$ cat src/rtl/alsu_cmd_driver_if.sv
// Bundle of request, response, ALSU pin and monitor signals for alsu_cmd_driver.
// "slave" is the driver's view; "master" is the controller/ALSU side.
interface alsu_cmd_driver_if;
  logic        req_valid;
  logic        req_ready;
  logic [2:0]  req_a;
  logic [2:0]  req_b;
  logic [2:0]  req_opcode;
  logic        req_cin;
  logic        req_serial_in;
  logic        req_direction;
  logic        req_red_a;
  logic        req_red_b;
  logic        req_bypass_a;
  logic        req_bypass_b;

  logic [2:0]  alsu_a;
  logic [2:0]  alsu_b;
  logic [2:0]  alsu_opcode;
  logic        alsu_cin;
  logic        alsu_serial_in;
  logic        alsu_direction;
  logic        alsu_red_a;
  logic        alsu_red_b;
  logic        alsu_bypass_a;
  logic        alsu_bypass_b;
  logic [5:0]  alsu_out;
  logic [15:0] alsu_leds;

  logic        rsp_valid;
  logic        rsp_ready;
  logic [5:0]  rsp_out;
  logic        rsp_err;
  logic        mon_fault;
  logic [15:0] op_count;
  logic [15:0] err_count;

  modport slave (
    input  req_valid, req_a, req_b, req_opcode, req_cin, req_serial_in,
           req_direction, req_red_a, req_red_b, req_bypass_a, req_bypass_b,
           alsu_out, alsu_leds, rsp_ready,
    output req_ready, alsu_a, alsu_b, alsu_opcode, alsu_cin, alsu_serial_in,
           alsu_direction, alsu_red_a, alsu_red_b, alsu_bypass_a, alsu_bypass_b,
           rsp_valid, rsp_out, rsp_err, mon_fault, op_count, err_count
  );

  modport master (
    output req_valid, req_a, req_b, req_opcode, req_cin, req_serial_in,
           req_direction, req_red_a, req_red_b, req_bypass_a, req_bypass_b,
           alsu_out, alsu_leds, rsp_ready,
    input  req_ready, alsu_a, alsu_b, alsu_opcode, alsu_cin, alsu_serial_in,
           alsu_direction, alsu_red_a, alsu_red_b, alsu_bypass_a, alsu_bypass_b,
           rsp_valid, rsp_out, rsp_err, mon_fault, op_count, err_count
  );
endinterface

$ cat src/rtl/alsu_cmd_driver.sv
// Single-outstanding command driver for an ALSU: drives one command for one cycle,
// waits out the ALSU latency, captures out/leds and returns them with an error flag.
module alsu_cmd_driver #(
  parameter int LAT = 2
) (
  input logic              clk,
  input logic              rst,
  alsu_cmd_driver_if.slave bus
);

  typedef enum logic [2:0] {
    IDLE  = 3'd0,
    DRIVE = 3'd1,
    WAIT  = 3'd2,
    CAPT  = 3'd3,
    RESP  = 3'd4
  } state_t;

  typedef struct packed {
    logic [2:0] a;
    logic [2:0] b;
    logic [2:0] opcode;
    logic       cin;
    logic       serial_in;
    logic       direction;
    logic       red_a;
    logic       red_b;
    logic       bypass_a;
    logic       bypass_b;
  } cmd_t;

  // Bypass of A=0 is a valid ALSU op, so it parks out=0 and leds=0 between commands.
  localparam cmd_t IDLE_CMD = '{a: 3'd0, b: 3'd0, opcode: 3'b000, cin: 1'b0,
                                serial_in: 1'b0, direction: 1'b0, red_a: 1'b0,
                                red_b: 1'b0, bypass_a: 1'b1, bypass_b: 1'b0};
  localparam logic [3:0] WAIT_LOAD = 4'(LAT - 1);

  generate
    if (LAT < 2 || LAT > 15) begin : g_lat_range_check
      $error("alsu_cmd_driver: LAT must lie in 2..15");
    end
  endgenerate

  state_t      state_r;
  state_t      state_nxt_s;
  logic [3:0]  wait_cnt_r;
  logic [3:0]  wait_cnt_nxt_s;
  cmd_t        req_cmd_s;
  cmd_t        pins_r;
  logic        accept_s;
  logic        capture_s;
  logic        leds_err_s;
  logic        leds_odd_s;
  logic [5:0]  rsp_out_r;
  logic        rsp_err_r;
  logic        mon_fault_r;
  logic [15:0] op_count_r;
  logic [15:0] err_count_r;

  assign req_cmd_s = '{a: bus.req_a, b: bus.req_b, opcode: bus.req_opcode,
                       cin: bus.req_cin, serial_in: bus.req_serial_in,
                       direction: bus.req_direction, red_a: bus.req_red_a,
                       red_b: bus.req_red_b, bypass_a: bus.req_bypass_a,
                       bypass_b: bus.req_bypass_b};

  assign bus.req_ready = (state_r == IDLE) && !rst;
  assign bus.rsp_valid = (state_r == RESP);
  assign accept_s      = bus.req_valid && bus.req_ready;
  assign capture_s     = (state_r == CAPT);
  assign leds_err_s    = (bus.alsu_leds == 16'hFFFF);
  assign leds_odd_s    = (bus.alsu_leds != 16'h0000) && (bus.alsu_leds != 16'hFFFF);

  // State register and WAIT down-counter.
  always_ff @(posedge clk or posedge rst) begin
    if (rst) begin
      state_r    <= IDLE;
      wait_cnt_r <= 4'd0;
    end else begin
      state_r    <= state_nxt_s;
      wait_cnt_r <= wait_cnt_nxt_s;
    end
  end

  // Next-state and WAIT counter logic.
  always_comb begin
    state_nxt_s    = state_r;
    wait_cnt_nxt_s = wait_cnt_r;
    case (state_r)
      IDLE: begin
        if (accept_s) begin
          state_nxt_s = DRIVE;
        end else begin
          state_nxt_s = IDLE;
        end
      end
      DRIVE: begin
        state_nxt_s    = WAIT;
        wait_cnt_nxt_s = WAIT_LOAD;
      end
      WAIT: begin
        if (wait_cnt_r <= 4'd1) begin
          state_nxt_s    = CAPT;
          wait_cnt_nxt_s = 4'd0;
        end else begin
          state_nxt_s    = WAIT;
          wait_cnt_nxt_s = wait_cnt_r - 4'd1;
        end
      end
      CAPT: begin
        state_nxt_s = RESP;
      end
      RESP: begin
        if (bus.rsp_ready) begin
          state_nxt_s = IDLE;
        end else begin
          state_nxt_s = RESP;
        end
      end
      default: begin
        state_nxt_s    = IDLE;
        wait_cnt_nxt_s = 4'd0;
      end
    endcase
  end

  // Pin register: the command is present only in the cycle after its accept edge.
  always_ff @(posedge clk or posedge rst) begin
    if (rst) begin
      pins_r <= IDLE_CMD;
    end else if (accept_s) begin
      pins_r <= req_cmd_s;
    end else begin
      pins_r <= IDLE_CMD;
    end
  end

  assign bus.alsu_a         = pins_r.a;
  assign bus.alsu_b         = pins_r.b;
  assign bus.alsu_opcode    = pins_r.opcode;
  assign bus.alsu_cin       = pins_r.cin;
  assign bus.alsu_serial_in = pins_r.serial_in;
  assign bus.alsu_direction = pins_r.direction;
  assign bus.alsu_red_a     = pins_r.red_a;
  assign bus.alsu_red_b     = pins_r.red_b;
  assign bus.alsu_bypass_a  = pins_r.bypass_a;
  assign bus.alsu_bypass_b  = pins_r.bypass_b;

  // Result capture, sticky leds monitor and wrapping operation counters.
  always_ff @(posedge clk or posedge rst) begin
    if (rst) begin
      rsp_out_r   <= 6'd0;
      rsp_err_r   <= 1'b0;
      mon_fault_r <= 1'b0;
      op_count_r  <= 16'd0;
      err_count_r <= 16'd0;
    end else if (capture_s) begin
      rsp_out_r   <= bus.alsu_out;
      rsp_err_r   <= leds_err_s;
      mon_fault_r <= mon_fault_r | leds_odd_s;
      op_count_r  <= op_count_r + 16'd1;
      err_count_r <= leds_err_s ? (err_count_r + 16'd1) : err_count_r;
    end else begin
      rsp_out_r   <= rsp_out_r;
      rsp_err_r   <= rsp_err_r;
      mon_fault_r <= mon_fault_r;
      op_count_r  <= op_count_r;
      err_count_r <= err_count_r;
    end
  end

  assign bus.rsp_out   = rsp_out_r;
  assign bus.rsp_err   = rsp_err_r;
  assign bus.mon_fault = mon_fault_r;
  assign bus.op_count  = op_count_r;
  assign bus.err_count = err_count_r;

endmodule

$ cat src/flat_wrapper.sv
// flat-port wrapper written by rule: the top's interface ports become plain ports
module alsu_cmd_driver_flat 
#(
  parameter int LAT = 2
)
  (clk, rst, bus_req_valid, bus_req_a, bus_req_b, bus_req_opcode, bus_req_cin, bus_req_serial_in, bus_req_direction, bus_req_red_a, bus_req_red_b, bus_req_bypass_a, bus_req_bypass_b, bus_alsu_out, bus_alsu_leds, bus_rsp_ready, bus_req_ready, bus_alsu_a, bus_alsu_b, bus_alsu_opcode, bus_alsu_cin, bus_alsu_serial_in, bus_alsu_direction, bus_alsu_red_a, bus_alsu_red_b, bus_alsu_bypass_a, bus_alsu_bypass_b, bus_rsp_valid, bus_rsp_out, bus_rsp_err, bus_mon_fault, bus_op_count, bus_err_count);
  alsu_cmd_driver_if bus_i ();
  input logic clk;
  input logic rst;
  input wire logic [$bits(bus_i.req_valid)-1:0] bus_req_valid;
  input wire logic [$bits(bus_i.req_a)-1:0] bus_req_a;
  input wire logic [$bits(bus_i.req_b)-1:0] bus_req_b;
  input wire logic [$bits(bus_i.req_opcode)-1:0] bus_req_opcode;
  input wire logic [$bits(bus_i.req_cin)-1:0] bus_req_cin;
  input wire logic [$bits(bus_i.req_serial_in)-1:0] bus_req_serial_in;
  input wire logic [$bits(bus_i.req_direction)-1:0] bus_req_direction;
  input wire logic [$bits(bus_i.req_red_a)-1:0] bus_req_red_a;
  input wire logic [$bits(bus_i.req_red_b)-1:0] bus_req_red_b;
  input wire logic [$bits(bus_i.req_bypass_a)-1:0] bus_req_bypass_a;
  input wire logic [$bits(bus_i.req_bypass_b)-1:0] bus_req_bypass_b;
  input wire logic [$bits(bus_i.alsu_out)-1:0] bus_alsu_out;
  input wire logic [$bits(bus_i.alsu_leds)-1:0] bus_alsu_leds;
  input wire logic [$bits(bus_i.rsp_ready)-1:0] bus_rsp_ready;
  output wire logic [$bits(bus_i.req_ready)-1:0] bus_req_ready;
  output wire logic [$bits(bus_i.alsu_a)-1:0] bus_alsu_a;
  output wire logic [$bits(bus_i.alsu_b)-1:0] bus_alsu_b;
  output wire logic [$bits(bus_i.alsu_opcode)-1:0] bus_alsu_opcode;
  output wire logic [$bits(bus_i.alsu_cin)-1:0] bus_alsu_cin;
  output wire logic [$bits(bus_i.alsu_serial_in)-1:0] bus_alsu_serial_in;
  output wire logic [$bits(bus_i.alsu_direction)-1:0] bus_alsu_direction;
  output wire logic [$bits(bus_i.alsu_red_a)-1:0] bus_alsu_red_a;
  output wire logic [$bits(bus_i.alsu_red_b)-1:0] bus_alsu_red_b;
  output wire logic [$bits(bus_i.alsu_bypass_a)-1:0] bus_alsu_bypass_a;
  output wire logic [$bits(bus_i.alsu_bypass_b)-1:0] bus_alsu_bypass_b;
  output wire logic [$bits(bus_i.rsp_valid)-1:0] bus_rsp_valid;
  output wire logic [$bits(bus_i.rsp_out)-1:0] bus_rsp_out;
  output wire logic [$bits(bus_i.rsp_err)-1:0] bus_rsp_err;
  output wire logic [$bits(bus_i.mon_fault)-1:0] bus_mon_fault;
  output wire logic [$bits(bus_i.op_count)-1:0] bus_op_count;
  output wire logic [$bits(bus_i.err_count)-1:0] bus_err_count;
  assign bus_i.req_valid = bus_req_valid;
  assign bus_i.req_a = bus_req_a;
  assign bus_i.req_b = bus_req_b;
  assign bus_i.req_opcode = bus_req_opcode;
  assign bus_i.req_cin = bus_req_cin;
  assign bus_i.req_serial_in = bus_req_serial_in;
  assign bus_i.req_direction = bus_req_direction;
  assign bus_i.req_red_a = bus_req_red_a;
  assign bus_i.req_red_b = bus_req_red_b;
  assign bus_i.req_bypass_a = bus_req_bypass_a;
  assign bus_i.req_bypass_b = bus_req_bypass_b;
  assign bus_i.alsu_out = bus_alsu_out;
  assign bus_i.alsu_leds = bus_alsu_leds;
  assign bus_i.rsp_ready = bus_rsp_ready;
  assign bus_req_ready = bus_i.req_ready;
  assign bus_alsu_a = bus_i.alsu_a;
  assign bus_alsu_b = bus_i.alsu_b;
  assign bus_alsu_opcode = bus_i.alsu_opcode;
  assign bus_alsu_cin = bus_i.alsu_cin;
  assign bus_alsu_serial_in = bus_i.alsu_serial_in;
  assign bus_alsu_direction = bus_i.alsu_direction;
  assign bus_alsu_red_a = bus_i.alsu_red_a;
  assign bus_alsu_red_b = bus_i.alsu_red_b;
  assign bus_alsu_bypass_a = bus_i.alsu_bypass_a;
  assign bus_alsu_bypass_b = bus_i.alsu_bypass_b;
  assign bus_rsp_valid = bus_i.rsp_valid;
  assign bus_rsp_out = bus_i.rsp_out;
  assign bus_rsp_err = bus_i.rsp_err;
  assign bus_mon_fault = bus_i.mon_fault;
  assign bus_op_count = bus_i.op_count;
  assign bus_err_count = bus_i.err_count;
  alsu_cmd_driver #(.LAT(LAT)) u_core (.clk(clk), .rst(rst), .bus(bus_i));
endmodule
$ cat config.mk
export PLATFORM = ihp-sg13g2
export DESIGN_NAME = alsu_cmd_driver_flat
export DESIGN_NICKNAME = d
export VERILOG_FILES = /design/src/rtl/alsu_cmd_driver_if.sv /design/src/rtl/alsu_cmd_driver.sv /design/src/flat_wrapper.sv
export SDC_FILE = /design/constraint.sdc
export NUM_CORES = 1
export LEC_CHECK = 0
export ABC_AREA = 1
export BUFFER_PORTS_ARGS = -buffer_cell sg13g2_buf_4
export CAP_MARGIN = 25
export CORE_MARGIN = 22
export CORE_UTILIZATION = 54
export CTS_CLUSTER_DIAMETER = 80
export CTS_CLUSTER_SIZE = 6
export DETAILED_ROUTE_END_ITERATION = 10
export PLACE_DENSITY_LB_ADDON = 0.05
export SETUP_SLACK_MARGIN = 0.05
export SYNTH_ARGS = -nofsm -noshare
export SYNTH_HDL_FRONTEND = slang
export SYNTH_SLANG_ARGS = --single-unit
$ cat constraint.sdc
create_clock -name clk -period 5 [get_ports clk]
set_input_delay 1 -clock clk [delete_from_list [all_inputs] [get_ports clk]]
set_output_delay 1 -clock clk [all_outputs]
set_load 0.005 [all_outputs]
==> results of run 1 <==
worst min path at each step:
| stage | startpoint | endpoint | slack, ps | cells past startpoint |
|---|---|---|---|---|
| after global placement | u_core.wait_cnt_r[3] | u_core.wait_cnt_r[3] | 260 | 2 |
| after detailed placement | u_core.wait_cnt_r[3] | u_core.wait_cnt_r[3] | 260 | 2 |
| final | u_core.wait_cnt_r[3] | u_core.wait_cnt_r[3] | 270 | 2 |
| after CTS | u_core.wait_cnt_r[3] | u_core.wait_cnt_r[3] | 270 | 2 |
| after floorplan | u_core.wait_cnt_r[3] | u_core.wait_cnt_r[3] | 250 | 2 |
| after global routing | u_core.wait_cnt_r[3] | u_core.wait_cnt_r[3] | 280 | 2 |
placed cells by master, fill, tap and decap left out, types with 11 or more instances in the layout:
cell / instances
a21oi_1: 11
buf_1: 14
buf_4: 100
buf_8: 16
dfrbpq_1: 63
inv_1: 24
nand2_1: 27
nor2_1: 21
nor2b_1: 19
xnor2_1: 14
routing by layer:
metal | vias to the layer above | wire length (µm) | track usage
Metal2 | 846 | 4900 | 0.172
Metal3 | 11 | 4390 | 0.116
Metal1 | 1110 | - | -
Metal4 | 0 | 111 | 0.00145
Metal5 | - | 0 | 0
final cells by class:
| class | instances | share of cell area |
|---|---|---|
| sequential | 63 | 0.457 |
| multi-input combinational | 155 | 0.234 |
| timing repair buffer | 113 | 0.228 |
| clock buffer | 17 | 0.0580 |
| inverter | 25 | 0.0228 |
| clock inverter | 1 | 0.000806 |
where the power goes:
group | switching, W | internal, W
clock network | 0.000133 | 0.000241
logic | 0.0000794 | 0.000114
registers | 0.0000286 | 0.000774
total | 0.000241 | 0.00113
worst register-to-register path, stage delays in order, from the launching register on:
cell      delay, ps
dfrbpq_1        210
inv_4            40
nand3_1         190
buf_1           210
inv_8            50
nand4_1         250
nor3_2          210
nand2_2         100
nor2b_2          90
nand2_1          60
nand2_1          40
nand2_1          40
cell families after synthesis:
kind of cell / Yosys count
simple gates: 109
flops: 63
buf+inv: 28
xor+xnor: 21
compound gates: 19
mux: 6
state kept, by name, summed over array words and instances, names as in the netlist:
signal and flops:
u_core.bus.err_count 16, u_core.bus.alsu_cin 1, u_core.bus.rsp_err 1, u_core.bus.rsp_out 6, u_core.state_r 3, u_core.bus.alsu_red_a 1
u_core.bus.alsu_a 3, u_core.bus.alsu_bypass_a 1, u_core.bus.op_count 16, u_core.bus.alsu_b 3, u_core.bus.alsu_opcode 3, u_core.bus.mon_fault 1
u_core.wait_cnt_r 4, u_core.bus.alsu_bypass_b 1, u_core.bus.alsu_serial_in 1, u_core.bus.alsu_red_b 1, u_core.bus.alsu_direction 1
metrics by stage:
step / total power [W] / hold WS, ps / area [µm²] / utilization / setup slack (ps)
after floorplan: 0.000892 / 246 / 4850 / - / 2690
after global placement: 0.00100 / 256 / 6360 / 0.741 / 2590
after detailed placement: 0.00101 / 258 / 6360 / 0.741 / 2600
after CTS: 0.00138 / 267 / 6760 / 0.788 / 2600
after global routing: 0.00142 / 281 / 6760 / 0.788 / 2560
final: 0.00137 / 267 / 6760 / 0.788 / 2610
==> run summary, run 1 <==
max-fanout violation count: 1
Post-CTS Resized: 0
crit path capture: bus_req_ready
die area: 19300 µm²
post-CTS setup buffer count: 0
area share of and/or/nand/nor cells after synthesis: 0.202
Final HPWL DP: 7710 µm
Post-Route WL: 9400 µm
Mapped Area: 4850 µm²
Critical Path AT: 1390 ps
slowest stage cell, crit path: nor3_1
Yosys top cell area share: 0.636
Area Overhead vs Synth: 39.3%
Synth cell types: 26
Die Y: 139 µm
CP bufs+invs: 2
Crit path max-delay family: buffers and inverters
most used cell, CP: buf_4
FF-to-FF End: u_core.bus.op_count[15]
first-pass GRT wire length: 14500 µm
RSZ-0062 raised after global routing: false
area of the multi-input gates: 1580 µm²
largest net degree at the start of global routing: 17
GP Congestion: 0.567
status: finished with violations
FP Rows: 24
DRC: 0
VDD IR-drop max: 2760 µV
Tightest Hold Check Type: flip-flop to flip-flop
max-cap viol count: 0
first drt pass iteration count: 4
vias: 1967
Synth area leader: dfrbpq_1
share of cells above drive strength 1: 0.342
WP depth: 3
commonest cells in the netlist: 63 x dfrbpq_1, 27 x nand2_1, 23 x inv_1, 21 x nor2_1, 19 x nor2b_1
PwrDens: 203 nW/µm²
Non-Filler Instances: 374
H-tree levels: 4
final hold vios: 0
Initial Utilization: 0.565
Die X: 139 µm
multiplexer share of the synthesized area: 0.0224
Reg-to-Reg Start: u_core.state_r[2]
critical path required time: 4000 ps
Slew headroom: 0.899
worst slew pin tran: 254 ps
synthesized net count: 288
Synth Flop Type: dfrbpq_1
Post-Route Skew: 3.14 ps
total CTS buffers: 17
LEAKAGE: 172 nW
Clk pin slew, worst setup/hold paths: 30 ps
crit path time final: 2390 ps
Gate Count Post-Synth: 246
Placeable Area: 8580 µm²
GRT Util Overall: 0.0707
Clock Tree Root: buf_4
CTS Sinks: 63
PortBufs: 99
max incr delay on CP: 180 ps
WS Path Type: primary input to output port
CP cell instances: buf_4, nor3_1, buf_4
post-synthesis xor/xnor area fraction: 0.0629
FMAX: 418 MHz
Clock Path Buffers: 2
grt ovf: 0
vias in the first global route: 2170
initial DRC count: 109
Reg2Reg Setup Slack: 3400 ps
startpoint types: primary input
Worst R2R Path Depth: 11
max-slew violations: 0
tapcell count: 0
Critical Path End Type: output port
post-placement cell count: 356
Yosys Warn Count: 1
Routed WL per cell: 25.1 µm
post-synthesis compound-gate area fraction: 0.0385
Tcrit/Tclk final: 0.479
Area contributors post-synth: dfrbpq_1 64%, xnor2_1 4.2%, nand2_1 4.0%
top-count cell post-synth: dfrbpq_1
initial antenna violation count: 0
final setup fails: 0
post-route ant nets: 0
vias per inst: 5.26
I/O pin count: 100
# nets final: 417
Setup TNS Final: 0 ps
# diodes: 0
Syn Area/Cell: 19.7 µm²
largest family of logic cells by synthesized area: simple AND/OR/NAND/NOR gates
CTS tree: done
synthesis-stage register bit count: 63
CTS Hold Bufs: 0
FILL cells: 344
Worst Setup SP: rst
insertion delay to the later sink of the worst-skew pair: 330 ps
Reg area: 3090 µm²
failing checks: fanout limit
register area share after synthesis: 0.636
worst-path fanout max: 2
Power figures use the tool's default switching activity.
==> inputs of run 2 (changes only) <==
--- a/config.mk
+++ b/config.mk
@@ -5,11 +5,11 @@
 export SDC_FILE = /design/constraint.sdc
 export NUM_CORES = 1
 export LEC_CHECK = 0
-export ABC_AREA = 1
+export ABC_AREA = 0
 export BUFFER_PORTS_ARGS = -buffer_cell sg13g2_buf_4
 export CAP_MARGIN = 25
 export CORE_MARGIN = 22
-export CORE_UTILIZATION = 54
+export CORE_UTILIZATION = 46
 export CTS_CLUSTER_DIAMETER = 80
 export CTS_CLUSTER_SIZE = 6
 export DETAILED_ROUTE_END_ITERATION = 10
==> constraint.sdc (replaced) <==
create_clock -name clk -period 2 [get_ports clk]
set_input_delay 0.4 -clock clk [delete_from_list [all_inputs] [get_ports clk]]
set_output_delay 0.4 -clock clk [all_outputs]
set_load 0.005 [all_outputs]
==> run 2 against run 1 <==
Effect of this change: the flow still finishes with violations (fanout limit); cell count is 2.1% lower; combinational power grew to 2.9 times the previous value; design area up 1.2%; synthesized cell count down 4.5%; sequential cell count is the same; global-route usage decreased by 0.77 points; total power increased to 2.6 times the previous value; utilization fell by 14 points; clock-buffer cell count unchanged; critical endpoint unchanged.
==> run summary, run 2 <==
commonest non-fill, non-tap cell in the layout: buf_4
Routed WL per cell: 26.3 µm
first drt pass iteration count: 4
Yosys Warn Count: 1
critical path required time: 1600 ps
final setup fails: 0
# nets final: 409
internal power: 0.00287 W
CTS Hold Bufs: 0
worst slew pin tran: 351 ps
Synth cell types: 27
Critical Path AT: 1040 ps
Area contributors post-synth: dfrbpq_1 62%, xnor2_1 7.9%, nand4_1 4.0%
synthesized net count: 277
Post-Route Skew: 3.32 ps
Syn Area/Cell: 21.1 µm²
commonest cells in the netlist: 63 x dfrbpq_1, 27 x xnor2_1, 19 x and2_1, 18 x nand4_1
DRC: 0
vias in the first global route: 2205
CTS tree: done
LEAKAGE: 286 nW
first-pass GRT wire length: 14900 µm
grt ovf: 0
initial antenna violation count: 0
Setup TNS Final: 0 ps
Final HPWL DP: 7820 µm
Critical Path End Type: output port
Tcrit/Tclk final: 0.722
PwrDens: 514 nW/µm²
top-count cell post-synth: dfrbpq_1
post-CTS setup buffer count: 0
H-tree levels: 4
failing checks: fanout limit
commonest non-fill, non-tap cells in the layout: 100 x buf_4, 63 x dfrbpq_1, 27 x xnor2_1
vias per inst: 5.52
hold path cells: 2
RSZ-0062 raised after global routing: false
total net switching power: 0.000643 W
share of cells above drive strength 1: 0.322
GRT Util Overall: 0.0630
hold path start: bus_req_bypass_a
CP cell instances: buf_1, nor4_1, buf_4
insertion delay to the later sink of the worst-skew pair: 330 ps
Die X: 148 µm
max-fanout violation count: 1
largest net degree at the start of global routing: 17
synthesis-stage register bit count: 63
PortBufs: 99
status: finished with violations
Clock Path Buffers: 2
CP bufs+invs: 2
Placeable Area: 10500 µm²
Synth Flop Type: dfrbpq_1
initial DRC count: 84
tapcell count: 0
max incr delay on CP: 240 ps
Combinational Power Share: 0.161
hold path endpoint: u_core.bus.alsu_bypass_a
clock share of power: 0.266
Slew headroom: 0.860
Worst R2R Path Depth: 6
# diodes: 0
post-route ant nets: 0
Clock Tree Root: buf_4
Tightest Hold Check Type: primary input to flip-flop
vias: 2021
FMAX: 692 MHz
worst-path fanout max: 8
Reg-to-Reg Start: u_core.state_r[0]
Clk pin slew, worst setup/hold paths: 30 ps
final hold vios: 0
Die Y: 148 µm
Post-CTS Resized: 0
Area Overhead vs Synth: 38.2%
crit path time final: 1440 ps
Pwr Total: 0.00351 W
Yosys top cell area share: 0.624
FF-to-FF End: u_core.bus.op_count[12]
Seq pwr share: 0.573
Gate Count Post-Synth: 235
slowest stage cell, crit path: nor4_1
FP Rows: 27
register area share after synthesis: 0.624
Initial Utilization: 0.470
max-slew violations: 0
CTS Sinks: 63
die area: 21800 µm²
startpoint types: flip-flop
Synth area leader: dfrbpq_1
I/O pin count: 100
Mapped Area: 4950 µm²
sw frac: 0.183
Crit path max-delay family: buffers and inverters
WS Path Type: flip-flop to output port
total CTS buffers: 17
Post-Route WL: 9610 µm
Reg2Reg Setup Slack: 620 ps
GP Congestion: 0.539
VDD IR-drop max: 6580 µV
max-cap viol count: 0
run 2: cell types whose count changed after synthesis, sizes merged, moves of 3 or more:
cell | previous run | this run
nor2b | 20 | 3
a21oi | 11 | 5
o21ai | 4 | 7
and4 | 0 | 3
nor4 | 4 | 8
and2 | 0 | 19
nor2 | 24 | 14
buf | 3 | 8
xnor2 | 14 | 27
nand2 | 29 | 10
nand4 | 9 | 18
nand3 | 10 | 14
inv | 25 | 9
run 2: how the worst max path moves through the flow:
| stage | cells after the start | endpoint | slack, ps | start |
|---|---|---|---|---|
| 2_1_floorplan | 1 | u_core.bus.alsu_a[0] | 290 | rst |
| 3_3_place_gp | 6 | u_core.bus.err_count[2] | 440 | bus_alsu_leds[11] |
| 3_5_place_dp | 6 | u_core.bus.err_count[2] | 380 | bus_alsu_leds[11] |
| 4_1_cts | 3 | bus_req_ready | 540 | u_core.state_r[2] |
| 5_1_grt | 3 | bus_req_ready | 460 | u_core.state_r[2] |
| 6_report | 3 | bus_req_ready | 560 | u_core.state_r[2] |
run 2: kinds of logic (layout without fill, tap and decap cells):
| group | Yosys count | after routing | share of synthesized area |
|---|---|---|---|
| compound gates | 14 | 14 | 0.0271 |
| xor+xnor | 33 | 33 | 0.0968 |
| buf+inv | 17 | 148 | 0.0304 |
| flops | 63 | 63 | 0.624 |
| mux | 6 | 6 | 0.0220 |
| simple gates | 102 | 102 | 0.200 |
run 2: worst register-to-register path: stages (launching register included):
cell and delay (ps):
dfrbpq_1 180, buf_1 160, nand3b_1 170, nor4_2 270, buf_1 190, nand4_1 170
xnor2_1 130
run 2: area by class of cell:
cell class | instances | area (µm²)
Inverter | 9 | 49.0
Clock inverter | 1 | 5.44
Clock buffer | 17 | 392
Sequential cell | 63 | 3090
Fill cell | 517 | 3690
Timing Repair Buffer | 121 | 1600
Multi-Input combinational cell | 155 | 1710
run 2: metal layers:
layer	vias to the layer above	global-route usage	wire length [µm]
Metal5	-	0	0
Metal4	0	0	63
Metal3	21	0.0947	3940
Metal2	873	0.166	5600
Metal1	1127	-	-
run 2: power groups by stage:
| stage | clock [W] | combinational, W | sequential [W] |
|---|---|---|---|
| after floorplan | 0 | 0.000306 | 0.00203 |
| after global placement | 0 | 0.000570 | 0.00203 |
| after detailed placement | 0 | 0.000575 | 0.00203 |
| after CTS | 0.000956 | 0.000578 | 0.00202 |
| after global routing | 0.00101 | 0.000632 | 0.00203 |
| final | 0.000936 | 0.000564 | 0.00201 |
run 2: through the flow:
stage                util  hold WS, ps  area, µm²  setup slack (ps)  std cells
finish              0.649          190       6840               556        366
global route        0.649          173       6840               461        366
detailed placement  0.612          275       6440               383        348
floorplan               -          264       4950               288        235
global placement    0.612          270       6440               444        348
CTS                 0.649          184       6840               540        366
==> inputs of run 3 (changes only) <==
==> constraint.sdc (replaced) <==
create_clock -name clk -period 1.3 [get_ports clk]
set_input_delay 0.26 -clock clk [delete_from_list [all_inputs] [get_ports clk]]
set_output_delay 0.26 -clock clk [all_outputs]
set_load 0.005 [all_outputs]
==> run 3 against run 2 <==
Effect of this change: the run still ends with fanout limit unresolved; critical path depth increased by 3; hold slack got worse by 130 ps; combinational power increased by 66%; die area is the same; largest power group unchanged; utilization grew 1.6 points; sequential cell count is the same; global-route usage fell by 0.13 points; clock skew grew 1.2 ps; sequential share of layout area fell by 1.0 points; sequential power is 55% higher.
==> run summary, run 3 (synthesis gave the netlist of run 2 again) <==
Area Overhead vs Synth: 41.7%
final hold vios: 0
Finished Cell Area: 7010 µm²
first-pass GRT wire length: 14600 µm
Post-Route Skew: 4.56 ps
vias per inst: 5.44
Routed WL per cell: 25.3 µm
worst slew pin tran: 269 ps
FMAX: 852 MHz
total CTS buffers: 17
GP Congestion: 0.537
Worst R2R Path Depth: 6
share of cells above drive strength 1: 0.353
max-cap viol count: 0
Tightest Hold Check Type: primary input to flip-flop
vias in the first global route: 2186
crit path time final: 1170 ps
slowest stage cell, crit path: dfrbpq_2
largest net degree at the start of global routing: 17
CP cell instances: nand3b_1, buf_4, nor4_2, buf_1, nand4_1, xnor2_1
failing checks: fanout limit
vias: 2050
Initial Utilization: 0.470
insertion delay to the later sink of the worst-skew pair: 330 ps
Setup TNS Final: 0 ps
max-slew violations: 0
first drt pass iteration count: 4
PwrDens: 784 nW/µm²
post-route ant nets: 0
hold path cells: 2
max-fanout violation count: 1
worst-path fanout max: 8
Clock Path Buffers: 2
Critical Path End Type: flip-flop
# diodes: 0
max incr delay on CP: 220 ps
FP Rows: 27
Tcrit/Tclk final: 0.903
I/O pin count: 100
tapcell count: 0
DRC: 0
status: finished with violations
initial DRC count: 56
LEAKAGE: 281 nW
WS Path Type: flip-flop to flip-flop
commonest non-fill, non-tap cell in the layout: buf_4
Final HPWL DP: 7790 µm
GRT Util Overall: 0.0617
Clock Tree Root: buf_4
Placed Instance Area: 6550 µm²
Critical Path AT: 1380 ps
commonest non-fill, non-tap cells in the layout: 102 x buf_4, 61 x dfrbpq_1, 27 x xnor2_1
Die X: 148 µm
Clk pin slew, worst setup/hold paths: 30 ps
Post-Route WL: 9530 µm
RSZ-0062 raised after global routing: false
Placeable Area: 10500 µm²
startpoint types: flip-flop
die area: 21800 µm²
initial antenna violation count: 0
final setup fails: 0
VDD IR-drop max: 6950 µV
H-tree levels: 4
Slew headroom: 0.893
Die Y: 148 µm
CTS Sinks: 63
critical path required time: 1510 ps
CTS Hold Bufs: 0
CTS tree: done
PortBufs: 99
# nets final: 420
worst hold slack: 56.5 ps
grt ovf: 0
==> run 3: per-stage QoR <==
step,power (W),util,instances,setup WS (ps)
after floorplan,0.00359,-,235,147
after global placement,0.00404,0.622,356,34.5
after detailed placement,0.00406,0.622,356,7.61
after CTS,0.00552,0.661,374,44.6
after global routing,0.00572,0.665,377,49.9
final,0.00550,0.665,377,126
==> run 3: path summary, 6_finish.rpt <==
path	to	startpoint	slack, ps
min in group asynchronous	u_core.bus.op_count[0]	rst	270
worst min-delay path	u_core.bus.alsu_bypass_a	bus_req_bypass_a	60
worst max register to register	u_core.bus.op_count[9]	u_core.state_r[1]	130
worst min register to register	u_core.bus.err_count[15]	u_core.bus.err_count[15]	280
max in group asynchronous	u_core.bus.err_count[12]	rst	780
worst max-delay path	u_core.bus.op_count[9]	u_core.state_r[1]	130
==> run 3: routing by layer <==
| layer | track usage | wire (µm) | up-vias |
|---|---|---|---|
| Metal1 | - | - | 1153 |
| Metal2 | 0.158 | 5420 | 881 |
| Metal3 | 0.0962 | 4040 | 16 |
| Metal4 | 0 | 69 | 0 |
| Metal5 | 0 | 0 | - |
==> run 3: worst max-delay path, delay by kind of cell, from the launching register on <==
family                 cells  cell delay, ps
XOR/XNOR                   1             120
buffers and inverters      2             280
AND/OR/NAND/NOR            3             430
flip-flops                 1             220
==> run 3: what timing repair did <==
item	4_1_cts	5_1_grt
resized for setup	2	7
setup buffers	0	3
pin swaps	0	3
setup endpoints to repair	2	13
==> run 3: area by class of cell <==
cell class / count / area (µm²)
multi-input cells: 155 / 1740
clock buffers: 17 / 392
fillers: 486 / 3520
repair buffers: 132 / 1730
clock inverters: 1 / 5.44
inverters: 9 / 50.8
flip-flops and latches: 63 / 3090
==> run 3: power breakdown <==
| group | switching, W | internal, W |
|---|---|---|
| logic | 0.000382 | 0.000556 |
| clock network | 0.000509 | 0.000926 |
| registers | 0.000128 | 0.00300 |
| total | 0.00102 | 0.00448 |
